[src/rtl/instruction_fetch.sv]
// Instruction fetch stage: owns the PC, runs one memory read per fetch
// request and strobes the IR load while the word is on the data bus.
module instruction_fetch #(
  parameter int                    ADDR_WIDTH = 16,
  parameter logic [ADDR_WIDTH-1:0] RESET_PC   = '0,
  parameter int                    WAIT_LIMIT = 15
) (
  input  logic                  clock,
  input  logic                  reset,
  input  logic                  fetch,
  input  logic                  pcLoad,
  input  logic [ADDR_WIDTH-1:0] pcIn,
  input  logic                  memReady,
  output logic [ADDR_WIDTH-1:0] memAddr,
  output logic                  notMemRead,
  output logic                  notIrLoad,
  output logic [ADDR_WIDTH-1:0] pc,
  output logic                  busy,
  output logic                  done,
  output logic                  timeout
);

  typedef enum logic [2:0] {
    S_IDLE,
    S_REQ,
    S_WAIT,
    S_LOAD,
    S_DONE
  } state_t;

  localparam logic [7:0] CNT_LAST = 8'(WAIT_LIMIT - 1);

  state_t     state;
  state_t     state_nxt;
  logic [7:0] wait_cnt;
  logic       wait_expired;

  assign wait_expired = (wait_cnt == CNT_LAST) && !memReady;

  always_ff @(posedge clock) begin
    if (reset) state <= S_IDLE;
    else       state <= state_nxt;
  end

  always_comb begin
    state_nxt = state;
    unique case (state)
      S_IDLE: if (fetch) state_nxt = S_REQ;
      S_REQ:  state_nxt = S_WAIT;
      S_WAIT: begin
        if (memReady)          state_nxt = S_LOAD;
        else if (wait_expired) state_nxt = S_IDLE;
      end
      S_LOAD: state_nxt = S_DONE;
      S_DONE: state_nxt = S_IDLE;
      default: state_nxt = S_IDLE;
    endcase
  end

  // A jump and a fetch in the same cycle fetch from the jump target.
  always_ff @(posedge clock) begin
    if (reset) begin
      pc       <= RESET_PC;
      memAddr  <= RESET_PC;
      timeout  <= 1'b0;
      wait_cnt <= '0;
    end else begin
      unique case (state)
        S_IDLE: begin
          if (pcLoad) pc <= pcIn;
          if (fetch) begin
            memAddr  <= pcLoad ? pcIn : pc;
            timeout  <= 1'b0;
            wait_cnt <= '0;
          end
        end
        S_WAIT: begin
          if (wait_expired)   timeout  <= 1'b1;
          else if (!memReady) wait_cnt <= wait_cnt + 8'd1;
        end
        S_LOAD: pc <= pc + ADDR_WIDTH'(1);
        default: ;
      endcase
    end
  end

  always_comb begin
    notMemRead = 1'b1;
    notIrLoad  = 1'b1;
    busy       = 1'b1;
    done       = 1'b0;
    unique case (state)
      S_IDLE: busy       = 1'b0;
      S_REQ:  notMemRead = 1'b0;
      S_WAIT: notMemRead = 1'b0;
      S_LOAD: begin
        notMemRead = 1'b0;
        notIrLoad  = 1'b0;
      end
      S_DONE: done = 1'b1;
      default: busy = 1'b0;
    endcase
  end

endmodule

[config.mk]
export PLATFORM = ihp-sg13g2
export DESIGN_NAME = instruction_fetch
export DESIGN_NICKNAME = d
export VERILOG_FILES = /design/src/rtl/instruction_fetch.sv
export SDC_FILE = /design/constraint.sdc
export NUM_CORES = 1
export LEC_CHECK = 0
export ABC_AREA = 1
export BUFFER_PORTS_ARGS = -buffer_cell sg13g2_buf_4
export CAP_MARGIN = 20
export CORE_UTILIZATION = 55
export DETAILED_ROUTE_END_ITERATION = 8
export PLACE_DENSITY_LB_ADDON = 0.08
export RECOVER_POWER = 100
export SYNTH_ARGS = -nofsm -noshare
export SYNTH_HDL_FRONTEND = slang
export SYNTH_SLANG_ARGS = --single-unit
[constraint.sdc]
create_clock -name clock -period 2.05 [get_ports clock]
set_input_delay 0.205 -clock clock [delete_from_list [all_inputs] [get_ports clock]]
set_output_delay 0.205 -clock clock [all_outputs]
set_load 0.01 [all_outputs]
# Word-level counts from Yosys, hierarchy flattened
# Index checks and enable logic that the tools add are counted.
[word_totals]
register_bits = 44
output_inout_bits = 37
wordCells = 45
[op_classes]
n_addsub = 2
n_eq_ne = 10
muxes = 17
n_reduce_logical = 11
[op_table]
columns = ["op", "count"]
rows = [
  ["$pmux 16 s2", 1],
  ["$mux 8", 3],
  ["$add 16x1->16 const B", 1],
  ["$mux 16", 1],
  ["$pmux 8 s2", 1],
  ["$pmux 3 s4", 1],
  ["$mux 3", 3],
  ["$add 8x1->8 const B", 1],
  ["$eq 8x4->1 const B", 1],
  ["$ne 2x2->1 const B", 4],
  ["$eq 3x2->1 const B", 2],
  ["$mux 1", 6],
  ["$reduce_and 2->1", 2],
  ["$reduce_and 4->1", 1],
  ["$reduce_bool 2->1", 2],
  ["$reduce_or 4->1", 1],
  ["$eq 3x1->1 const B", 1],
  ["$eq 3x3->1 const B", 1],
  ["$logic_not 3->1", 1],
  ["$ne 3x3->1 const B", 1],
  ["$reduce_and 3->1", 1],
  ["$reduce_or 3->1", 1],
  ["$pmux 1 s2", 1],
  ["$logic_and 1x1->1", 1],
  ["$logic_not 1->1", 1],
]

# Logic depth before layout (Yosys ltp)
# Gate-level depths: netlist of the first run.
[depth]
depth_word = 5
mapped_depth = 13
mapped_depth_nobuf = 13

# Worst setup path after synthesis of the first run
# OpenSTA, ideal clock, no wires.
[synth_timing]
path_type = "reg2reg"
start = "reg pc[0]"
end = "reg pc[15]"
t_arrival_ps = 1360
required_time_ps = 1924
slack_ps = 564
stages_incl_launch_ff = 12
path_buffers = 0
cell_sequence = "dfrbpq_1 -> nand2_2 -> nor3_2 -> nand4_1 -> nor3_2 -> nand4_1 -> nor3_2 -> nand2_2 -> nand2_1 -> nand3_1 -> nand2_1 -> a21oi_2"
[synth_between]
elab_chain_cells = 2
[synth_rtl]
columns = ["item", "line_no", "rtl"]
rows = [
  ["start, declared", "17", "output logic [ADDR_WIDTH-1:0] pc,"],
  ["start signal, assigned", "70", "if (pcLoad) pc <= pcIn;"],
  ["start signal, assigned", "81", "S_LOAD: pc <= pc + ADDR_WIDTH'(1);"],
  ["$add 16x1->16", "81", ""],
  ["$pmux 16 s2", "68", "unique case (state)"],
]
# Every way passes these cells.
# A chain may end at the register's enable or synchronous reset.

# Worst setup path after layout of the first run
# Same ends and word-level chain as after synthesis.

==> flow_metrics.py, run 1 <==
metrics = {
    "critical_path": {
        "crit_path_max_fanout": 5,
        "path_common_cell": "nor3_2",
        "reg2reg_slack_ns": 0.27,
        "end_kind": "register",
        "critPathTopFamily": "simple AND/OR/NAND/NOR gates",
        "worstSetupStartpointType": "register",
        "cp_num_cells": 10,
        "crit_buf_inv": 0,
        "crit_type": "register to register",
        "path_cells": "nand2_1 -> nor3_2 -> nand4_1 -> nor3_2 -> nand4_1 -> nor3_2 -> nand3_1 -> nand3_1 -> nand2_1 -> a21oi_2",
        "crit_slowest_cell": "nand4_1",
        "ff2ff_path_depth": 10,
        "worstPathRequired_ns": 2.15,
        "cpPeakStageDelay_ns": 0.26,
        "crit_arrival_ns": 1.89,
    },
    "grt": {
        "antenna_found_initial": 0,
        "grt_pass1_wl_mm": 14.5,
        "grt_pass1_vias": 2389,
        "grt_max_degree": 9,
        "gr-total-overflow": 0,
        "track_usage_pct": 8.38,
    },
    "pwr": {
        "ir_worst_vdd_mv": 2.98,
        "power_density_nw_per_um2": 409,
        "power.leakage_nw": 154,
        "power_mw": 2.32,
    },
    "timing": {
        "rsz0062_at_grt": "false",
        "worst_slack_ns": 0.268,
        "drv_slew": 0,
        "hold_viol": 0,
        "setup_violations": 0,
        "drv_fanout": 0,
        "worst_pin_slew_ns": 0.281,
        "finClkSkew_ns": 0.00597,
        "period_share_pct": 86.9,
        "fmax_mhz": 561,
        "setup_tns_ns": 0,
        "relSlewSlack_pct": 88.8,
        "min_period_ns": 1.78,
    },
    "detailed_routing": {
        "antenna_left": 0,
        "drc": 0,
        "wl_metal2_mm": 4.54,
        "post_drt_via_cell_ratio": 5.38,
        "dr_wl_metal3_mm": 4.31,
        "routed_wirelength_mm": 9.06,
        "top_layer": "Metal4",
        "vias": 2319,
        "drtIter0Drc": 140,
        "dr.pass1.iters": 5,
        "wl_metal4_microns": 206,
        "wl_per_cell_microns": 21.0,
    },
    "clocking": {
        "clk_path_buf_depth": 2,
        "cts_resized": 0,
        "hold_buffers": 0,
        "cts_tree": "done",
        "clock_latency_ns": 0.22,
        "numCtsBuffers": 9,
        "root_buffer": "buf_4",
        "cts_setup_buffers": 0,
        "cts.clk_slew.worst_paths_ns": 0.05,
        "htreeDepth": 3,
        "clock-sinks": 44,
    },
    "status": {
        "status": "complete, no violations",
    },
    "final_layout": {
        "stdcell_count": 431,
        "final_nets": 450,
        "nFillCells": 389,
        "layout_common_cells": "48 x inv_1, 45 x a21oi_1, 44 x dfrbpq_1, 44 x tiehi, 42 x nor2_1",
        "layout-drive-gt1-share_pct": 8.35,
        "layout_commonest_cell": "inv_1",
        "post-route-util_pct": 73.1,
        "area_delta_synth_final_pct": 28.0,
        "diodes": 0,
    },
    "synth": {
        "ys_warn_count": 1,
        "synth_top_area_share_pct": 48.6,
        "synth_top_area_cell": "dfrbpq_1",
        "mappedNetlistArea_sq_um": 4440,
        "ys.flop_type": "dfrbpq_1",
        "synthDistinctLibCells": 27,
        "ys_top_cells_by_area": "dfrbpq_1 49%, a21oi_1 9.2%, nor2_1 6.9%, o21ai_1 6.5%, inv_1 5.4%",
        "yosysSeqAreaShare_pct": 48.6,
        "ys_ff_latch": 44,
        "avgSynthCellArea_sq_um": 14.3,
        "syn_inst": 311,
    },
    "place": {
        "place_ws_ns": 0.358,
        "post-dp-hpwl_mm": 7.52,
        "placed_cells": 418,
        "gp_congestion": 0.518,
        "io_buffers": 57,
    },
    "run": {
        "maxCapViolations": 0,
    },
    "worst_hold_path": {
        "holdPathStages": 4,
        "min_path_type": "input port to register",
    },
    "floorplan": {
        "dieArea_sq_um": 15600,
        "n_tap_cell": 0,
        "die_h_microns": 125,
        "start_util_pct": 57.2,
        "rows": 23,
        "core_sq_um": 7760,
        "die_x_microns": 125,
        "pin_count": 58,
    },
}
-- power breakdown --
group,internal (mW),switching [mW]
registers,1.33,0.0558
logic,0.232,0.355
clock network,0.167,0.188
total,1.72,0.599
-- cells in the mapped netlist, drive strengths merged, types with 3 or more instances --
cell,number
a21oi,46
a221oi,4
a22oi,7
buf,12
dfrbpq,44
inv,46
mux2,5
nand2,31
nand2b,3
nand3,10
nand4,3
nor2,42
nor3,14
o21ai,32
-- flip-flops by register name, summed over array words and instances (netlist names) --
name / count
memAddr: 16
pc: 16
state: 3
timeout: 1
wait_cnt: 8
-- final timing paths --
| check | startpoint | to |
|---|---|---|
| hold / removal | reset | pc[7]$_SDFFE_PP0P_ |
| setup / recovery | pc[0]$_SDFFE_PP0P_ | pc[15]$_SDFFE_PP0P_ |
| hold reg to reg | memAddr[12]$_SDFFE_PP0P_ | memAddr[12]$_SDFFE_PP0P_ |
| setup reg to reg | pc[0]$_SDFFE_PP0P_ | pc[15]$_SDFFE_PP0P_ |
-- per-layer routing --
| metal | up-vias | global-route usage (%) |
|---|---|---|
| Metal5 | - | 0 |
| Metal4 | 0 | 0 |
| Metal3 | 46 | 13.7 |
| Metal2 | 1013 | 20.7 |
| Metal1 | 1260 | - |
-- per-stage QoR --
stage / area [sq um] / hold slack, ns
2_1_floorplan: 4750 / 0.259
3_3_place_gp: 5600 / 0.283
6_report: 5680 / 0.230
3_5_place_dp: 5600 / 0.283
4_1_cts: 5750 / 0.221
5_1_grt: 5680 / 0.223
-- cells by family after synthesis --
logic type / synth area share [%]
AOI/OAI and AO/OA: 19.7
xor gates and xnor gates: 0.654
buffers and inverters: 8.51
DFF: 48.6
muxes: 2.05
other: 0.164
and+or+nand+nor: 20.4
-- worst reg2reg max path, stage delays in order (launching register included) --
cell      delay, ns
dfrbpq_1       0.23
nand2_1        0.12
nor3_2         0.14
nand4_1        0.25
nor3_2         0.19
nand4_1        0.26
nor3_2         0.17
nand3_1        0.11
nand3_1        0.06
nand2_1        0.07
a21oi_2        0.06
-- cell type report --
type,count,area (sq um),area share [%]
flip-flops and latches,44,2160,38.0
multi-input cells,207,1890,33.3
repair buffers,77,907,16.0
tie cells,44,319,5.62
inverters,46,254,4.47
clock buffers,9,131,2.30
clock inverters,4,21.8,0.384
Note: power is estimated with default switching activity, not from simulation.
==> run 2: changes to the inputs <==
Settings changed: PLACE_DENSITY set to 0.82, PLACE_DENSITY_LB_ADDON 0.08 to unset, REMOVE_ABC_BUFFERS set to 1.
==> run 2 against run 1 <==
Power shrank 0.25%. Core utilization shrank 0.28 points. Final area shrank 0.38%.
==> flow_metrics.py, run 2 (same netlist as run 1, synthesis figures left out) <==
metrics = {
    "grt": {
        "grt_pass1_wl_mm": 14.6,
        "grt_max_degree": 9,
        "antenna_found_initial": 0,
        "gr-total-overflow": 0,
        "grt_pass1_vias": 2423,
        "track_usage_pct": 8.29,
    },
    "detailed_routing": {
        "wl_per_cell_microns": 20.5,
        "antenna_left": 0,
        "vias": 2387,
        "drc": 0,
        "drtIter0Drc": 167,
        "routed_wirelength_mm": 8.83,
        "dr.pass1.iters": 5,
        "post_drt_via_cell_ratio": 5.55,
    },
    "critical_path": {
        "end_kind": "register",
        "path_cells": "nand2_1 -> nor3_2 -> nand4_1 -> nor3_2 -> nand4_1 -> nor3_2 -> nand2_2 -> nand2_1 -> nand3_1 -> nand2_1 -> a21oi_2",
        "worstSetupStartpointType": "register",
        "crit_arrival_ns": 1.88,
        "r2r_start": "pc[0]$_SDFFE_PP0P_",
        "worstPathRequired_ns": 2.16,
        "crit_type": "register to register",
        "timing.rr.end": "pc[15]$_SDFFE_PP0P_",
        "cpPeakStageDelay_ns": 0.25,
        "crit_path_max_fanout": 5,
        "ff2ff_path_depth": 11,
        "crit_buf_inv": 0,
        "critPathTopFamily": "simple AND/OR/NAND/NOR gates",
        "reg2reg_slack_ns": 0.27,
        "crit_slowest_cell": "nand4_1",
    },
    "clocking": {
        "clk_path_buf_depth": 2,
        "cts.clk_slew.worst_paths_ns": 0.05,
        "clock-sinks": 44,
        "cts_tree": "done",
        "numCtsBuffers": 9,
        "cts_setup_buffers": 0,
        "hold_buffers": 0,
        "htreeDepth": 3,
        "cts_resized": 0,
        "clock_latency_ns": 0.23,
        "root_buffer": "buf_4",
    },
    "worst_hold_path": {
        "holdPathStages": 4,
        "min_path_type": "input port to register",
        "hp-start": "memReady",
        "whs_endpoint": "state[1]$_SDFFE_PP0P_",
    },
    "floorplan": {
        "rows": 23,
        "dieArea_sq_um": 15600,
        "core_sq_um": 7760,
        "die_x_microns": 125,
        "die_h_microns": 125,
        "n_tap_cell": 0,
        "pin_count": 58,
        "start_util_pct": 57.2,
    },
    "place": {
        "post-dp-hpwl_mm": 7.20,
        "gp_congestion": 0.474,
        "place_area_sq_um": 5590,
        "io_buffers": 57,
    },
    "run": {
        "maxCapViolations": 0,
    },
    "final_layout": {
        "nFillCells": 388,
        "diodes": 0,
        "top_regs": "memAddr: 16 flops, pc: 16 flops, wait_cnt: 8 flops",
        "fin_area_sq_um": 5660,
        "multi_input_area_sq_um": 1890,
        "layout_common_cells": "48 x inv_1, 45 x a21oi_1, 44 x dfrbpq_1, 44 x tiehi, 42 x nor2_1",
        "area_delta_synth_final_pct": 27.5,
        "final_nets": 449,
        "ff_latch_area_sq_um": 2160,
        "layout-drive-gt1-share_pct": 8.37,
        "layout_commonest_cell": "inv_1",
    },
    "status": {
        "status": "complete, no violations",
    },
    "timing": {
        "worst_pin_slew_ns": 0.235,
        "hold_viol": 0,
        "rsz0062_at_grt": "false",
        "finClkSkew_ns": 0.00448,
        "setup_violations": 0,
        "relSlewSlack_pct": 90.6,
        "drv_slew": 0,
        "period_share_pct": 86.7,
        "drv_fanout": 0,
        "min_period_ns": 1.78,
        "fmax_mhz": 563,
        "setup_tns_ns": 0,
    },
    "pwr": {
        "ir_worst_vdd_mv": 5.23,
        "power_density_nw_per_um2": 410,
        "power.leakage_nw": 154,
        "power_mw": 2.32,
    },
}
## run 2: how the worst max path moves through the flow
stage	from	end	slack, ns	cells after the start
6_report	pc[0]$_SDFFE_PP0P_	pc[15]$_SDFFE_PP0P_	0.27	11
5_1_grt	pc[0]$_SDFFE_PP0P_	pc[15]$_SDFFE_PP0P_	0.07	11
2_1_floorplan	pc[0]$_SDFFE_PP0P_	pc[15]$_SDFFE_PP0P_	0.57	11
4_1_cts	pc[0]$_SDFFE_PP0P_	pc[15]$_SDFFE_PP0P_	0.33	11
3_3_place_gp	pc[0]$_SDFFE_PP0P_	pc[15]$_SDFFE_PP0P_	0.45	11
3_5_place_dp	pc[0]$_SDFFE_PP0P_	pc[15]$_SDFFE_PP0P_	0.34	11
## run 2: worst min-delay path, delay by kind of cell
kind	cells	cell delay, ns
compound gates	1	0.05
buf+inv	2	0.12
simple gates	1	0.06
## run 2: final cells by class
cell class	count	area share, %
multi-input combinational	207	33.4
timing repair buffer	76	15.7
clock buffer	9	2.31
clock inverter	4	0.385
sequential	44	38.1
tie	44	5.65
inverter	46	4.49
## run 2: per-layer routing
layer | global-route usage [%] | vias to the layer above | wire length [microns]
Metal3 | 12.4 | 56 | 3780
Metal5 | 0 | - | 25
Metal1 | - | 1260 | -
Metal2 | 21.8 | 1069 | 4800
Metal4 | 0.123 | 2 | 228
## run 2: stage by stage
step           utilization (%)  hold WS [ns]  setup slack, ns  instances
2_1_floorplan                -         0.255            0.568        341
3_3_place_gp              72.0         0.278            0.454        417
3_5_place_dp              72.0         0.283            0.339        417
4_1_cts                   74.0         0.229            0.328        430
5_1_grt                   72.9         0.243           0.0722        430
6_report                  72.9         0.245            0.273        430
## run 2: report_power, final
| part | internal (mW) | switching (mW) |
|---|---|---|
| Combinational | 0.229 | 0.345 |
| Sequential | 1.33 | 0.0578 |
| Clock | 0.167 | 0.192 |
==> run 3: changes to the inputs <==
Settings changed: CORE_UTILIZATION 55 to 50, PLACE_DENSITY 0.82 to 0.78.
Clock period 2.05 ns to 1.5 ns, I/O delays scaled along.
==> run 3 against run 2 <==
Sequential power is 38% higher. Core utilization down 4.7 points. Fmax rose by 23%. Wire length up 5.2%. Register-to-register slack lost 0.21 ns. Sequential cell count is the same. Critical path depth is 1 lower. Non-clock buffer count rose by 15. Sequential share of layout area fell by 0.79 points. Clock-buffer cell count unchanged. Worst setup slack got worse by 0.21 ns. Power rose by 39%. Critical path type unchanged. Largest power group unchanged. Highest routed layer is now Metal4.
==> flow_metrics.py, run 3 (same netlist as run 1, synthesis figures left out) <==
metrics = {
    "pwr": {
        "switching_share_pct": 26.1,
        "ir_worst_vdd_mv": 6.43,
        "power.leakage_nw": 195,
        "internal-power_mw": 2.39,
        "switching_power_uw": 844,
        "power_density_nw_per_um2": 558,
        "seq_power_share_pct": 58.7,
        "p_clk_share_pct": 15.5,
        "comb_power_share_pct": 25.9,
    },
    "clocking": {
        "clock_latency_ns": 0.23,
        "numCtsBuffers": 9,
        "cts.clk_slew.worst_paths_ns": 0.05,
        "cts_tree": "done",
        "root_buffer": "buf_4",
        "clock-sinks": 44,
        "clk_path_buf_depth": 2,
        "htreeDepth": 3,
    },
    "critical_path": {
        "worstSetupStartpointType": "register",
        "cp-startpoint": "pc[1]$_SDFFE_PP0P_",
        "ff2ff_path_depth": 10,
        "worstPathRequired_ns": 1.60,
        "timing.rr.end": "pc[15]$_SDFFE_PP0P_",
        "r2r_start": "pc[1]$_SDFFE_PP0P_",
        "crit_arrival_ns": 1.54,
        "crit_path_max_fanout": 4,
        "reg2reg_slack_ns": 0.06,
        "crit_type": "register to register",
        "crit_path_end": "pc[15]$_SDFFE_PP0P_",
        "end_kind": "register",
    },
    "final_layout": {
        "layout-drive-gt1-share_pct": 11.9,
        "nFillCells": 442,
        "area_delta_synth_final_pct": 30.5,
        "multi_input_area_sq_um": 1900,
        "layout_commonest_cell": "inv_1",
        "fin_area_sq_um": 5790,
        "final_nets": 464,
        "layout_common_cells": "47 x inv_1, 45 x a21oi_1, 44 x tiehi, 44 x buf_1",
        "stdcell_count": 445,
        "ff_latch_area_sq_um": 2160,
        "top_regs": "memAddr: 16 flops, pc: 16 flops, wait_cnt: 8 flops",
        "diodes": 0,
    },
    "timing": {
        "fmax_mhz": 694,
        "setup_tns_ns": 0,
        "hold_viol": 0,
        "drv_fanout": 0,
        "setup_violations": 0,
        "worst_pin_slew_ns": 0.267,
        "whs_ns": 0.0748,
        "drv_slew": 0,
        "relSlewSlack_pct": 89.3,
        "period_share_pct": 96.0,
        "finClkSkew_ns": 0.00543,
        "min_period_ns": 1.44,
        "rsz0062_at_grt": "true",
    },
    "place": {
        "place_area_sq_um": 5660,
        "io_buffers": 57,
        "placed_cells": 426,
        "post-dp-hpwl_mm": 7.52,
        "gp_congestion": 0.482,
    },
    "detailed_routing": {
        "dr_wl_metal3_mm": 4.10,
        "routed_wirelength_mm": 9.29,
        "drtIter0Drc": 145,
        "antenna_left": 0,
        "wl_metal4_microns": 289,
        "dr.pass1.iters": 4,
        "wl_metal2_mm": 4.90,
        "post_drt_via_cell_ratio": 5.38,
        "vias": 2396,
        "drc": 0,
        "wl_per_cell_microns": 20.9,
    },
    "status": {
        "status": "complete, no violations",
    },
    "grt": {
        "track_usage_pct": 7.91,
        "antenna_found_initial": 0,
        "grt_pass1_vias": 2392,
        "gr-total-overflow": 0,
        "grt_pass1_wl_mm": 14.5,
        "grt_max_degree": 9,
    },
    "floorplan": {
        "rows": 24,
        "dieArea_sq_um": 16700,
        "pin_count": 58,
        "core_sq_um": 8490,
        "n_tap_cell": 0,
        "die_x_microns": 129,
        "die_h_microns": 129,
        "start_util_pct": 52.2,
    },
    "worst_hold_path": {
        "min_path_type": "input port to register",
    },
    "run": {
        "maxCapViolations": 0,
    },
}
run 3: cell count changes in the layout (fill, tap and decap cells not counted):
| cell | before | now |
|---|---|---|
| dfrbpq_1 | 44 | 41 |
| nand2_2 | 1 | 3 |
| buf_4 | 29 | 39 |
| dfrbpq_2 | 0 | 3 |
| nand2_1 | 30 | 28 |
| buf_1 | 30 | 44 |
| nor2_2 | 0 | 1 |
| nor2_1 | 42 | 41 |
| inv_2 | 2 | 3 |
| dlygate4sd2_1 | 26 | 17 |
| inv_1 | 48 | 47 |
run 3: through the flow:
step / total power [mW] / setup WS (ns) / util (%)
after floorplan: 2.34 / 0.0183 / -
after global placement: 2.77 / 0.166 / 66.6
after detailed placement: 2.78 / 0.0895 / 66.6
after CTS: 3.28 / 0.0636 / 68.4
after global routing: 3.40 / -0.0382 / 68.2
final: 3.23 / 0.0596 / 68.2
run 3: cell type report:
type	instances	area share [%]
Sequential cell	44	37.3
Multi-Input combinational cell	207	32.8
Timing Repair Buffer	91	17.3
Tie cell	44	5.52
Inverter	46	4.42
Clock buffer	9	2.26
Clock inverter	4	0.376
run 3: routing by layer:
metal	up-vias	track usage, %	part of all wire [%]
Metal5	-	0	0
Metal2	1039	20.0	53
Metal1	1297	-	-
Metal4	0	0	3.1
Metal3	60	12.5	44
run 3: worst min path at each step:
stage,slack [ns],from,endpoint,depth (start not counted)
floorplan,0.20,reset,pc[15]$_SDFFE_PP0P_,1
global placement,0.28,memAddr[1]$_SDFFE_PP0P_,memAddr[1]$_SDFFE_PP0P_,2
detailed placement,0.28,memAddr[1]$_SDFFE_PP0P_,memAddr[1]$_SDFFE_PP0P_,2
CTS,0.07,reset,wait_cnt[1]$_SDFFE_PP0P_,2
global route,0.05,reset,wait_cnt[5]$_SDFFE_PP0P_,2
finish,0.07,reset,wait_cnt[6]$_SDFFE_PP0P_,2
run 3: power by group through the flow:
stage               Clock (mW)  Combinational (mW)  Sequential [mW]
detailed placement           0               0.859             1.92
floorplan                    0               0.415             1.93
global placement             0               0.848             1.92
global route             0.560               0.931             1.91
CTS                      0.515               0.863             1.90
finish                   0.499               0.836             1.90
run 3: critical path, stage by stage, from the launching register on:
cell	delay [ns]
dfrbpq_2	0.21
nand2_2	0.08
nor3_2	0.09
nand4_1	0.17
nor3_2	0.14
nand4_1	0.16
nor3_2	0.17
nand3_1	0.11
nand3_1	0.05
nand2_1	0.06
a21oi_2	0.06
run 3: timing repair:
| item | 4_1_cts | 5_1_grt |
|---|---|---|
| gates resized for setup | 0 | 5 |
| hold buffers | 0 | 0 |
| endpoints found under the setup margin | 0 | 4 |
| setup buffers | 0 | 6 |
